==> config.mk <==
export PLATFORM = ihp-sg13g2
export DESIGN_NAME = nes_pad_poller
export DESIGN_NICKNAME = d
export VERILOG_FILES = /design/src/rtl/nes_pad_poller_pkg.sv /design/src/rtl/nes_phase_timer.sv /design/src/rtl/nes_pad_poller.sv
export SDC_FILE = /design/constraint.sdc
export NUM_CORES = 1
export LEC_CHECK = 0
export BUFFER_PORTS_ARGS = -buffer_cell sg13g2_buf_2
export CORE_AREA = 17 17 93 96
export CTS_BUF_LIST = sg13g2_buf_8
export DETAILED_ROUTE_END_ITERATION = 7
export DIE_AREA = 0 0 110 113
export HOLD_SLACK_MARGIN = 0.12
export PLACE_DENSITY = 0.8
export REMOVE_ABC_BUFFERS = 1
export SLEW_MARGIN = 20
export SYNTH_ARGS = -nofsm -noshare
export SYNTH_HDL_FRONTEND = slang
export SYNTH_SLANG_ARGS = --single-unit
==> constraint.sdc <==
create_clock -name clk -period 1.2 [get_ports clk]
set_input_delay 0.06 -clock clk [delete_from_list [all_inputs] [get_ports clk]]
set_output_delay 0.06 -clock clk [all_outputs]
set_load 0.02 [all_outputs]
==> src/rtl/nes_pad_poller_pkg.sv <==
// Shared definitions for the NES pad poller: FSM encoding, button bit
// positions and the default half-period length.
package nes_pad_poller_pkg;

    localparam int DEFAULT_HALF_CYC = 150;

    localparam int BTN_A      = 0;
    localparam int BTN_B      = 1;
    localparam int BTN_SELECT = 2;
    localparam int BTN_START  = 3;
    localparam int BTN_UP     = 4;
    localparam int BTN_DOWN   = 5;
    localparam int BTN_LEFT   = 6;
    localparam int BTN_RIGHT  = 7;

    typedef enum logic [2:0] {
        ST_IDLE  = 3'd0,
        ST_LATCH = 3'd1,
        ST_LOW   = 3'd2,
        ST_HIGH  = 3'd3,
        ST_DONE  = 3'd4
    } state_e;

endpackage

==> src/rtl/nes_phase_timer.sv <==
// Half-period down-counter: reloads to HALF_CYC-1 on load, stops at zero,
// and flags the terminal count while it sits at zero.
module nes_phase_timer #(
    parameter int HALF_CYC = 150
) (
    input  logic clk,
    input  logic rst_n,
    input  logic load,
    output logic tc
);

    localparam logic [9:0] RELOAD = 10'(HALF_CYC - 1);

    logic [9:0] cnt;

    always_ff @(posedge clk or negedge rst_n) begin
        if (!rst_n) begin
            cnt <= '0;
        end else if (load) begin
            cnt <= RELOAD;
        end else if (cnt != 10'd0) begin
            cnt <= cnt - 10'd1;
        end
    end

    assign tc = (cnt == 10'd0);

endmodule

==> src/rtl/nes_pad_poller.sv <==
// NES controller poller: on a poll request, strobes latch, clocks out eight
// serial bits, and publishes the decoded, active-high button state.
module nes_pad_poller
    import nes_pad_poller_pkg::*;
#(
    parameter int HALF_CYC = DEFAULT_HALF_CYC
) (
    input  logic       clk,
    input  logic       rst_n,
    input  logic       poll,
    input  logic       enable,
    input  logic       nes_data,
    output logic       nes_latch,
    output logic       nes_clk,
    output logic [7:0] buttons,
    output logic       buttons_valid,
    output logic       pad_present,
    output logic       busy,
    output logic       poll_missed
);

    state_e     state, state_nx;
    logic       load;
    logic       tc;
    logic       sample;
    logic       latch_half;
    logic [2:0] pulse_cnt;
    logic [2:0] bit_idx;
    logic [7:0] sh;

    nes_phase_timer #(
        .HALF_CYC (HALF_CYC)
    ) u_timer (
        .clk   (clk),
        .rst_n (rst_n),
        .load  (load),
        .tc    (tc)
    );

    // LATCH spans two half-periods; the timer is reloaded at the midpoint
    // so it never needs to hold more than HALF_CYC-1.
    always_comb begin
        state_nx = state;
        load     = 1'b0;
        sample   = 1'b0;
        case (state)
            ST_IDLE: begin
                load = 1'b1;
                if (poll && enable) state_nx = ST_LATCH;
            end
            ST_LATCH: begin
                if (tc) begin
                    if (!latch_half) begin
                        load = 1'b1;
                    end else begin
                        sample   = 1'b1;
                        state_nx = ST_LOW;
                    end
                end
            end
            ST_LOW: begin
                if (tc) state_nx = ST_HIGH;
            end
            ST_HIGH: begin
                if (tc) begin
                    sample   = 1'b1;
                    state_nx = (pulse_cnt == 3'd6) ? ST_DONE : ST_LOW;
                end
            end
            ST_DONE: begin
                state_nx = ST_IDLE;
            end
            default: begin
                state_nx = ST_IDLE;
            end
        endcase
        if (state_nx != state) load = 1'b1;
    end

    assign bit_idx = (state == ST_LATCH) ? 3'd0 : (pulse_cnt + 3'd1);
    assign busy    = (state != ST_IDLE);

    always_ff @(posedge clk or negedge rst_n) begin
        if (!rst_n) begin
            state      <= ST_IDLE;
            latch_half <= 1'b0;
            pulse_cnt  <= 3'd0;
            sh         <= 8'h00;
        end else begin
            state <= state_nx;

            if (state == ST_LATCH && tc && !latch_half) latch_half <= 1'b1;
            else if (state != ST_LATCH)                 latch_half <= 1'b0;

            if (state == ST_IDLE)        pulse_cnt <= 3'd0;
            else if (state == ST_HIGH && tc) pulse_cnt <= pulse_cnt + 3'd1;

            if (state == ST_IDLE) sh <= 8'h00;
            else if (sample)      sh[bit_idx] <= nes_data;
        end
    end

    // Pad lines are driven from the next state so they line up exactly with
    // the state they belong to while still coming straight off a flop.
    always_ff @(posedge clk or negedge rst_n) begin
        if (!rst_n) begin
            nes_latch     <= 1'b0;
            nes_clk       <= 1'b0;
            buttons       <= 8'h00;
            buttons_valid <= 1'b0;
            pad_present   <= 1'b0;
            poll_missed   <= 1'b0;
        end else begin
            nes_latch     <= (state_nx == ST_LATCH);
            nes_clk       <= (state_nx == ST_HIGH);
            buttons_valid <= (state == ST_DONE);
            poll_missed   <= poll && ((state != ST_IDLE) || !enable);
            // A line stuck low reads as all-pressed; treat it as no pad.
            if (state == ST_DONE) begin
                pad_present <= (sh != 8'h00);
                buttons     <= (sh != 8'h00) ? ~sh : 8'h00;
            end
        end
    end

endmodule
Yosys cells after proc, flatten, opt, wreduce, memory -nomap -nowiden
Index checks and enable logic that the tools add are counted.
{"block": "classes", "add_sub_neg": 2, "n_mul": 0, "n_div": 0, "order_cmp": 2, "n_eq_ne": 9, "n_shift": 0, "muxes": 28, "bitwise_logic": 1, "reduce_logical": 18}
{"cell": "2-to-1 mux 3 bit", "n": 9}
{"cell": "2-to-1 mux 8 bit", "n": 3}
{"cell": "2-to-1 mux 10 bit", "n": 2}
{"cell": "case mux 3 bit (4 select lines)", "n": 1}
{"cell": "zero test 10 bit", "n": 1}
{"cell": "nonzero test 10 bit", "n": 1}
{"cell": "subtractor 10 x 1 -> 10 bit, second input constant", "n": 1}
{"cell": "== test 3 x 2 -> 1 bit, second input constant", "n": 3}
{"cell": "2-to-1 mux 1 bit", "n": 9}
{"cell": "bitwise mux 8 bit", "n": 1}
{"cell": "NOT 8 bit", "n": 1}
{"cell": "nonzero test 2 bit", "n": 4}
{"cell": "nonzero test 8 bit", "n": 1}
{"cell": "== test 3 x 1 -> 1 bit, second input constant", "n": 2}
{"cell": "== test 3 bit, second input constant", "n": 2}
{"cell": "logical AND 1 bit", "n": 6}
{"cell": "less-than comparator 3 x 4 -> 1 bit, second input constant", "n": 1}
{"cell": "case mux 1 bit (2 select lines)", "n": 2}
{"cell": "adder 3 x 1 -> 3 bit, second input constant", "n": 1}
{"cell": "demux 1 bit (select 3 bit)", "n": 1}
{"cell": "greater-or-equal comparator 3 x 1 -> 1 bit, second input constant", "n": 1}
{"cell": "zero test 3 bit", "n": 1}
{"cell": "!= test 3 x 1 -> 1 bit, second input constant", "n": 1}
{"cell": "!= test 3 bit", "n": 1}
{"cell": "3 further kinds", "n": 4}
{"block": "word_totals", "regBits": 38, "latch_bits": 0, "ramBits": 0, "rom_bits": 0, "inputBits": 5, "output_inout_bits": 14, "n_memories": 0}

Logic depth before layout (Yosys ltp)
Gate-level depths: netlist (run 1).
{"block": "logic_depth", "ltp_word": 9, "depth_mapped": 6, "depth_no_buf": 4}

By module
From an unflattened synthesis (run 1), not the netlist that was laid out.
{"block": "hier_totals", "hier_cells": 228, "hier_area_um2": 3790.2}
{"mod": "nes_pad_poller", "instances": 1, "cells_each": 174, "area_each_um2": 2826.8, "seq_area_each_um2": 1371.7}
{"mod": "nes_phase_timer", "instances": 1, "cells_each": 54, "area_each_um2": 963.4, "seq_area_each_um2": 489.9}

Worst setup path after synthesis (run 1)
Ideal clock, no wire load.
{"block": "synth_timing", "path_kind": "reg2reg", "start": "register u_timer.cnt[6]", "end": "register sh[4]", "setup_time_ps": 118, "t_arrival_ps": 940, "required_time_ps": 1082, "slack_ps": 142, "stages_incl_launch_ff": 6, "n_path_buf": 1, "path_cell_list": "dfrbpq_1 -> or4_1 -> buf_4 -> nor4_2 -> nand3_1 -> mux2_1"}
{"block": "synth_via", "elab_chain_len": 4, "word_cells_on_any_way": 5, "classes_between": "3 x mux; 2 x reduce/logical"}
{"element": "start, declared", "line_no": "nes_phase_timer.sv:14", "rtl": "logic [9:0] cnt;"}
{"element": "start signal, assigned", "line_no": "nes_phase_timer.sv:22", "rtl": "cnt <= cnt - 10'd1;"}
{"element": "zero test 10 bit (*)", "line_no": "nes_phase_timer.sv:26", "rtl": "assign tc = (cnt == 10'd0);"}
{"element": "2-to-1 mux 1 bit, on equally long branches", "line_no": "nes_pad_poller.sv:65, nes_pad_poller.sv:52"}
{"element": "case mux 1 bit (2 select lines) (*)", "line_no": "nes_pad_poller.sv:46", "rtl": "case (state)"}
{"element": "nonzero test 2 bit (no source line) (*)"}
{"element": "end signal, assigned by index", "line_no": "nes_pad_poller.sv:99", "rtl": "else if (sample) sh[bit_idx] <= nes_data;"}
{"element": "end, declared", "line_no": "nes_pad_poller.sv:29", "rtl": "logic [7:0] sh;"}
Every way passes the cells marked *; elsewhere a longest branch is shown, timed or not.
A chain may end at the register's enable or synchronous reset.

Worst setup path after layout (run 1)
{"block": "layout_timing", "start": "register u_timer.cnt[9]", "end": "register nes_latch"}
{"block": "layout_via", "elab_chain_len": 4, "word_cells_on_any_way": 6, "classes_between": "1 x eq/ne; 4 x mux; 1 x reduce/logical"}
{"element": "zero test 10 bit (*)", "line_no": "nes_phase_timer.sv:26"}
{"element": "2-to-1 mux 3 bit, on equally long branches", "line_no": "nes_pad_poller.sv:65, nes_pad_poller.sv:52, nes_pad_poller.sv:62"}
{"element": "case mux 3 bit (4 select lines) (*)", "line_no": "nes_pad_poller.sv:46"}
{"element": "== test 3 x 1 -> 1 bit (*)", "line_no": "nes_pad_poller.sv:114", "rtl": "nes_latch <= (state_nx == ST_LATCH);"}
{"element": "end signal, assigned", "line_no": "nes_pad_poller.sv:114"}
{"element": "end, declared", "line_no": "nes_pad_poller.sv:13", "rtl": "output logic nes_latch,"}
Marked as above.

==> metrics.csv, run 1 <==
metric,value,unit
cp-startpoint,u_timer.cnt[9]$_DFF_PN0_,
ys_seq_area_share,57.5,%
ios,19,
ff2ff_setup_slack,80,ps
core_area,0.00570,mm^2
outcome,finished clean,
yosysUniqueCellTypes,32,
drtAntennaViolNets,0,
p_leak,145,nW
cp_max_fo,5,
finalSetupViolations,0,
first_global_vias,1288,
clk_pin_slew,30,ps
ys_warn_count,1,
timing.fmax,0.889,GHz
dp_cells,199,
instances_no_fill,218,
skew,2.56,ps
tightestPinTransition,271,ps
cts_tree,built,
worstPathArrival,1170,ps
whs,186,ps
hp-start,poll,
multi_input_area,0.00125,mm^2
drive_gt1_share,17.9,%
drv_slew,0,
track_usage,5.78,%
overflow,0,
finalHoldViolCount,0,
wl,4.78,mm
antenna_found_initial,0,
final_nets,223,
drt-initial-drc-count,81,
fin_crit_sh,93.7,%
synthCells,173,
nFillCells,282,
slew_headroom,89.2,%
critPathKind,register to register,
rsz0062_at_grt,no,
syn_area,0.00324,mm^2
vdd_drop_max,0.00541,V
portBuffers,18,
crit_required,1240,ps
routedWlPerCell,21.9,um
synth_comb_area_leader,simple AND/OR/NAND/NOR gates,
final_core_util,65.8,%
die-area,0.0124,mm^2
drc,0,
syn_avg_cell_area,18.7,um^2
clk_latency,170,ps
ys_ff_latch,38,
gp_congestion,0.451,
r2r_start,u_timer.cnt[9]$_DFF_PN0_,
synthMuxAreaShare,3.93,%
synth_compound_area_share,8.13,%
hpwl,3.61,mm
design_area,0.00375,mm^2
vias,1361,
post_drt_via_cell_ratio,6.24,
start_util,56.8,%
h-tree-depth,3,
pwr_density_cell,697,mW/mm^2
drv_fanout,0,
rows,20,
end_kind,register,
firstDrtPassIters,4,
die_w,110,um
final-seq-area,0.00186,mm^2
synthXorXnorAreaFrac,2.69,%
r2r_cells,6,
cts.path.max_buffers,2,
nWellTaps,0,
grt_pass1_wl,7.83,mm
cts.sinks,38,
diodes,0,
start_kind,register,
numCtsBuffers,9,
cts_root_buf,buf_8,
worstHoldPathCells,4,
dieHeight,113,um
rr_endpoint,nes_latch$_DFF_PN0_,
fin_setup_tns,0,ps
maxCapViolations,0,
hold_end,nes_latch$_DFF_PN0_,
grt_max_degree,9,
holdCritPathClass,primary input to register,
synthSimpleGateAreaFrac,23.9,%
place_area,0.00343,mm^2
finalCriticalPeriod,1120,ps
synthToLayoutAreaGrowth,15.9,%
-- cell usage in the layout (no fill, tap or decap), types with 4 or more instances in the layout --
master / instances
o21ai_1: 17
nand3_1: 7
buf_1: 17
xnor2_1: 5
dlygate4sd3_1: 4
buf_2: 20
nor2_1: 11
dfrbpq_1: 38
inv_1: 10
nand2b_1: 5
nor4_1: 5
nand2_1: 17
mux2_1: 7
nor2b_1: 11
buf_8: 9
a21oi_1: 9
-- worst max-delay path by stage --
stage                                           to  slack (ps)  cells past startpoint
after floorplan           pulse_cnt[2]$_DFFE_PN0P_          50                      4
after global placement           sh[4]$_DFFE_PN0P_         100                      4
after detailed placement         sh[4]$_DFFE_PN0P_          40                      4
after CTS                        sh[4]$_DFFE_PN0P_          30                      4
after global routing           nes_latch$_DFF_PN0_           5                      6
final                          nes_latch$_DFF_PN0_          80                      6
-- metrics by stage --
step                      power, mW  setup WS (ps)
after floorplan                1.71           45.8
after global placement         1.74           96.6
after detailed placement       1.74           40.9
after CTS                      2.63           34.6
after global routing           2.68           5.29
final                          2.61           75.1
-- metal layers --
layer | wire (um) | up-vias | GRT usage, %
Metal1 | - | 718 | -
Metal2 | 2760 | 607 | 16.3
Metal3 | 1900 | 36 | 7.97
Metal4 | 115 | 0 | 0.121
Metal5 | 0 | - | 0
-- cells in the mapped netlist --
cell type	n	area, um^2
dfrbpq_1	38	1860
nand2_1	17	123
o21ai_1	17	154
nor2_1	11	79.8
nor2b_1	11	99.8
a21oi_1	9	81.6
inv_1	8	43.5
mux2_1	7	127
nand3_1	7	63.5
nand2b_1	5	45.4
nor4_1	5	54.4
xnor2_1	5	72.6
and3_1	3	38.1
buf_2	3	27.2
buf_4	3	43.5
nand3b_1	3	38.1
nor4_2	3	65.3
nor3_1	2	18.1
or2_2	2	21.8
or4_1	2	29.0
a21o_1	1	12.7
a221oi_1	1	14.5
and2_1	1	9.07
buf_1	1	7.26
nand2_2	1	10.9
nand2b_2	1	14.5
nand4_1	1	10.9
nor2_2	1	10.9
nor3_2	1	16.3
or2_1	1	9.07
or4_2	1	16.3
xor2_1	1	14.5
-- flip-flops by register name (all words and copies together), names as in the netlist --
name,flops
u_timer.cnt,10
buttons,8
sh,8
pulse_cnt,3
state,3
buttons_valid,1
latch_half,1
nes_clk,1
nes_latch,1
pad_present,1
poll_missed,1
-- power breakdown --
part | internal [mW] | total (mW) | switching, mW
combinational | 0.0245 | 0.0500 | 0.0255
sequential | 1.68 | 1.69 | 0.00557
clock | 0.554 | 0.876 | 0.322
-- layout make-up --
class	instances	share of cell area, %
inverters	8	1.16
flip-flops and latches	38	49.6
multi-input cells	120	33.4
clock buffers	9	5.66
clock inverters	2	0.290
repair buffers	41	9.87
-- critical path: stages, from the launching register on --
cell and delay (ps):
dfrbpq_1 180, or4_1 240, buf_1 130, nor3_2 140, buf_2 140, and3_1 130
nor4_1 30
-- cells by family (layout without fill, tap and decap cells) --
kind of cell,Yosys count,after routing
simple gates,79,79
flops,38,38
compound gates,28,28
buf+inv,15,60
mux,7,7
xor+xnor,6,6
-- repair_timing --
| action | 4_1_cts | 5_1_grt |
|---|---|---|
| endpoints found under the hold margin | 2 | 1 |
| hold buffers | 3 | 1 |
| setup buffers | 0 | 4 |
| setup endpoints to repair | 0 | 3 |
| gates resized for setup | 0 | 0 |
Note: power is estimated with default switching activity, not from simulation.
==> inputs of run 2 (changes only) <==
--- a/config.mk
+++ b/config.mk
@@ -13,6 +13,7 @@
 export HOLD_SLACK_MARGIN = 0.12
 export PLACE_DENSITY = 0.8
 export REMOVE_ABC_BUFFERS = 1
+export SKIP_LAST_GASP = 1
 export SLEW_MARGIN = 20
 export SYNTH_ARGS = -nofsm -noshare
 export SYNTH_HDL_FRONTEND = slang
==> constraint.sdc (replaced) <==
create_clock -name clk -period 1.2 [get_ports clk]
set_input_delay 0.18 -clock clk [delete_from_list [all_inputs] [get_ports clk]]
set_output_delay 0.18 -clock clk [all_outputs]
set_load 0.02 [all_outputs]
==> run 2 against run 1 <==
Effect of this change:
- non-clock buffer count down 7
- critical endpoint is now sh[4]$_DFFE_PN0P_
- via count down 0.81%
- wire length up 7.2%
- fmax down 2.1%
- sequential power about the same
- critical path type unchanged
- critical path depth down 2
- die area unchanged
==> metrics.csv, run 2 (same netlist as run 1, synthesis figures left out) <==
metric,value,unit,change
clkPwrFrac,33.6,%,about the same
vdd_drop_max,0.00277,V,-49%
h-tree-depth,3,,unchanged
grt_pass1_wl,8.31,mm,+6.2%
outcome,finished clean,,
finalSetupViolations,0,,unchanged
gp_congestion,0.450,,-0.20%
wl,5.13,mm,+7.2%
start_util,56.8,%,unchanged
clk_latency,170,ps,about the same
final_core_util,64.4,%,-1.4 points
finalHoldViolCount,0,,unchanged
drc,0,,unchanged
numCtsBuffers,9,,unchanged
antenna_found_initial,0,,unchanged
holdCritPathClass,primary input to register,,
cts.path.max_buffers,2,,unchanged
fin_crit_sh,95.8,%,+2.0 points
skew,3.73,ps,+1.17 ps
firstDrtPassIters,4,,unchanged
pwr-share-comb,1.7,%,-0.2 points
largest_reg_flops,10,,unchanged
nFillCells,288,,+2.1%
hpwl,3.92,mm,+8.6%
worstHoldPathCells,2,,-2
crit_slowest_cell,or4_1,,
drtAntennaViolNets,0,,unchanged
multi_input_area,0.00126,mm^2,+0.58%
synthToLayoutAreaGrowth,13.4,%,
portBuffers,18,,unchanged
max_stage_delay,310,ps,+70 ps
rows,20,,unchanged
worstPathArrival,1200,ps,+30 ps
top_regs,"u_timer.cnt: 10 flops, buttons: 8 flops, sh: 8 flops",,
p_seq_share,64.7,%,+0.2 points
grt_max_degree,9,,unchanged
nWellTaps,0,,unchanged
slew_headroom,88.9,%,-0.29 points
final-seq-area,0.00186,mm^2,unchanged
drv_slew,0,,unchanged
diodes,0,,unchanged
end_kind,register,,
track_usage,6.23,%,+0.45 points
die-area,0.0124,mm^2,unchanged
internal_power,2.25,mW,-0.28%
core_area,0.00570,mm^2,unchanged
drt-initial-drc-count,107,,+32%
p_total,2.61,mW,-0.23%
pwr_density_cell,711,mW/mm^2,+2.0%
rsz0062_at_grt,yes,,
cp_max_fo,6,,+1
path_cells,or4_1 -> nor4_2 -> nand3_1 -> mux2_1,,
start_kind,register,,
overflow,0,,unchanged
cts.sinks,38,,unchanged
layout_common_cells,"dfrbpq_1, buf_2, nand2_1, o21ai_1, buf_1",,
tightestPinTransition,279,ps,+7.33 ps
clk_pin_slew,30,ps,about the same
first_global_vias,1328,,+3.1%
p_sw,0.354,mW,+0.12%
final_common_cell,dfrbpq_1,,
crit_required,1250,ps,about the same
post-route-worst-setup-slack,51.0,ps,-24.2 ps
dieHeight,113,um,unchanged
regMostFlops,u_timer.cnt,,
fin_setup_tns,0,ps,unchanged
post_drt_via_cell_ratio,6.40,,+2.5%
cts_tree,built,,
routedWlPerCell,24.3,um,+11%
pre_cts_ws,55.2,ps,+14.2 ps
maxCapViolations,0,,unchanged
drv_fanout,0,,unchanged
finalCriticalPeriod,1150,ps,+24.2 ps
final_nets,216,,-3.1%
whs,154,ps,-31.6 ps
vias,1350,,-0.81%
ios,19,,unchanged
p_leak,147,nW,+1.1%
die_w,110,um,unchanged
cts_root_buf,buf_8,,
drive_gt1_share,18.5,%,+0.59 points
swShare,13.6,%,+0.047 points
timing.fmax,0.870,GHz,-2.1%
r2r_cells,4,,-2
critPathKind,register to register,,
## run 2: worst paths after layout
path,slack [ps],from,end
min in group asynchronous,230,rst_n,sh[4]$_DFFE_PN0P_
max reg2reg,50,u_timer.cnt[6]$_DFF_PN0_,sh[4]$_DFFE_PN0P_
min reg2reg,270,u_timer.cnt[9]$_DFF_PN0_,u_timer.cnt[9]$_DFF_PN0_
min,150,enable,poll_missed$_DFF_PN0_
max in group asynchronous,690,rst_n,buttons[6]$_DFFE_PN0P_
max,50,u_timer.cnt[6]$_DFF_PN0_,sh[4]$_DFFE_PN0P_
## run 2: repair_timing
action	in CTS	in global routing
hold buffers	0	0
gates resized for setup	0	1
endpoints found under the hold margin	0	0
setup buffers	0	0
setup endpoints to repair	0	4
## run 2: area by class of cell
type                            count  share of cell area, %
Inverter                            8                   1.19
Sequential cell                    38                   50.7
Clock inverter                      2                  0.297
Multi-Input combinational cell    120                   34.3
Timing Repair Buffer               34                   7.67
Clock buffer                        9                   5.79
## run 2: metal layers
metal | up-vias | GRT usage (%) | wire length (um)
Metal1 | 701 | - | -
Metal2 | 615 | 17.7 | 2890
Metal3 | 34 | 8.32 | 2010
Metal4 | 0 | 0.402 | 225
Metal5 | - | 0 | 0
## run 2: worst max-delay path: cells and delay by family (launching register included)
kind	cells	cell delay, ps
flip-flops	1	180
multiplexers	1	160
AND/OR/NAND/NOR	3	700
## run 2: power groups by stage
| stage | combinational, mW | sequential (mW) | clock, mW |
|---|---|---|---|
| CTS | 0.0442 | 1.69 | 0.893 |
| global route | 0.0478 | 1.69 | 0.950 |
| floorplan | 0.0138 | 1.70 | 0 |
| finish | 0.0437 | 1.69 | 0.877 |
| global placement | 0.0421 | 1.70 | 0 |
| detailed placement | 0.0440 | 1.70 | 0 |
## run 2: metrics by stage
stage	cell area [um^2]	cells
finish	3670	211
global route	3670	211
CTS	3660	211
detailed placement	3440	200
global placement	3440	200
floorplan	3160	166
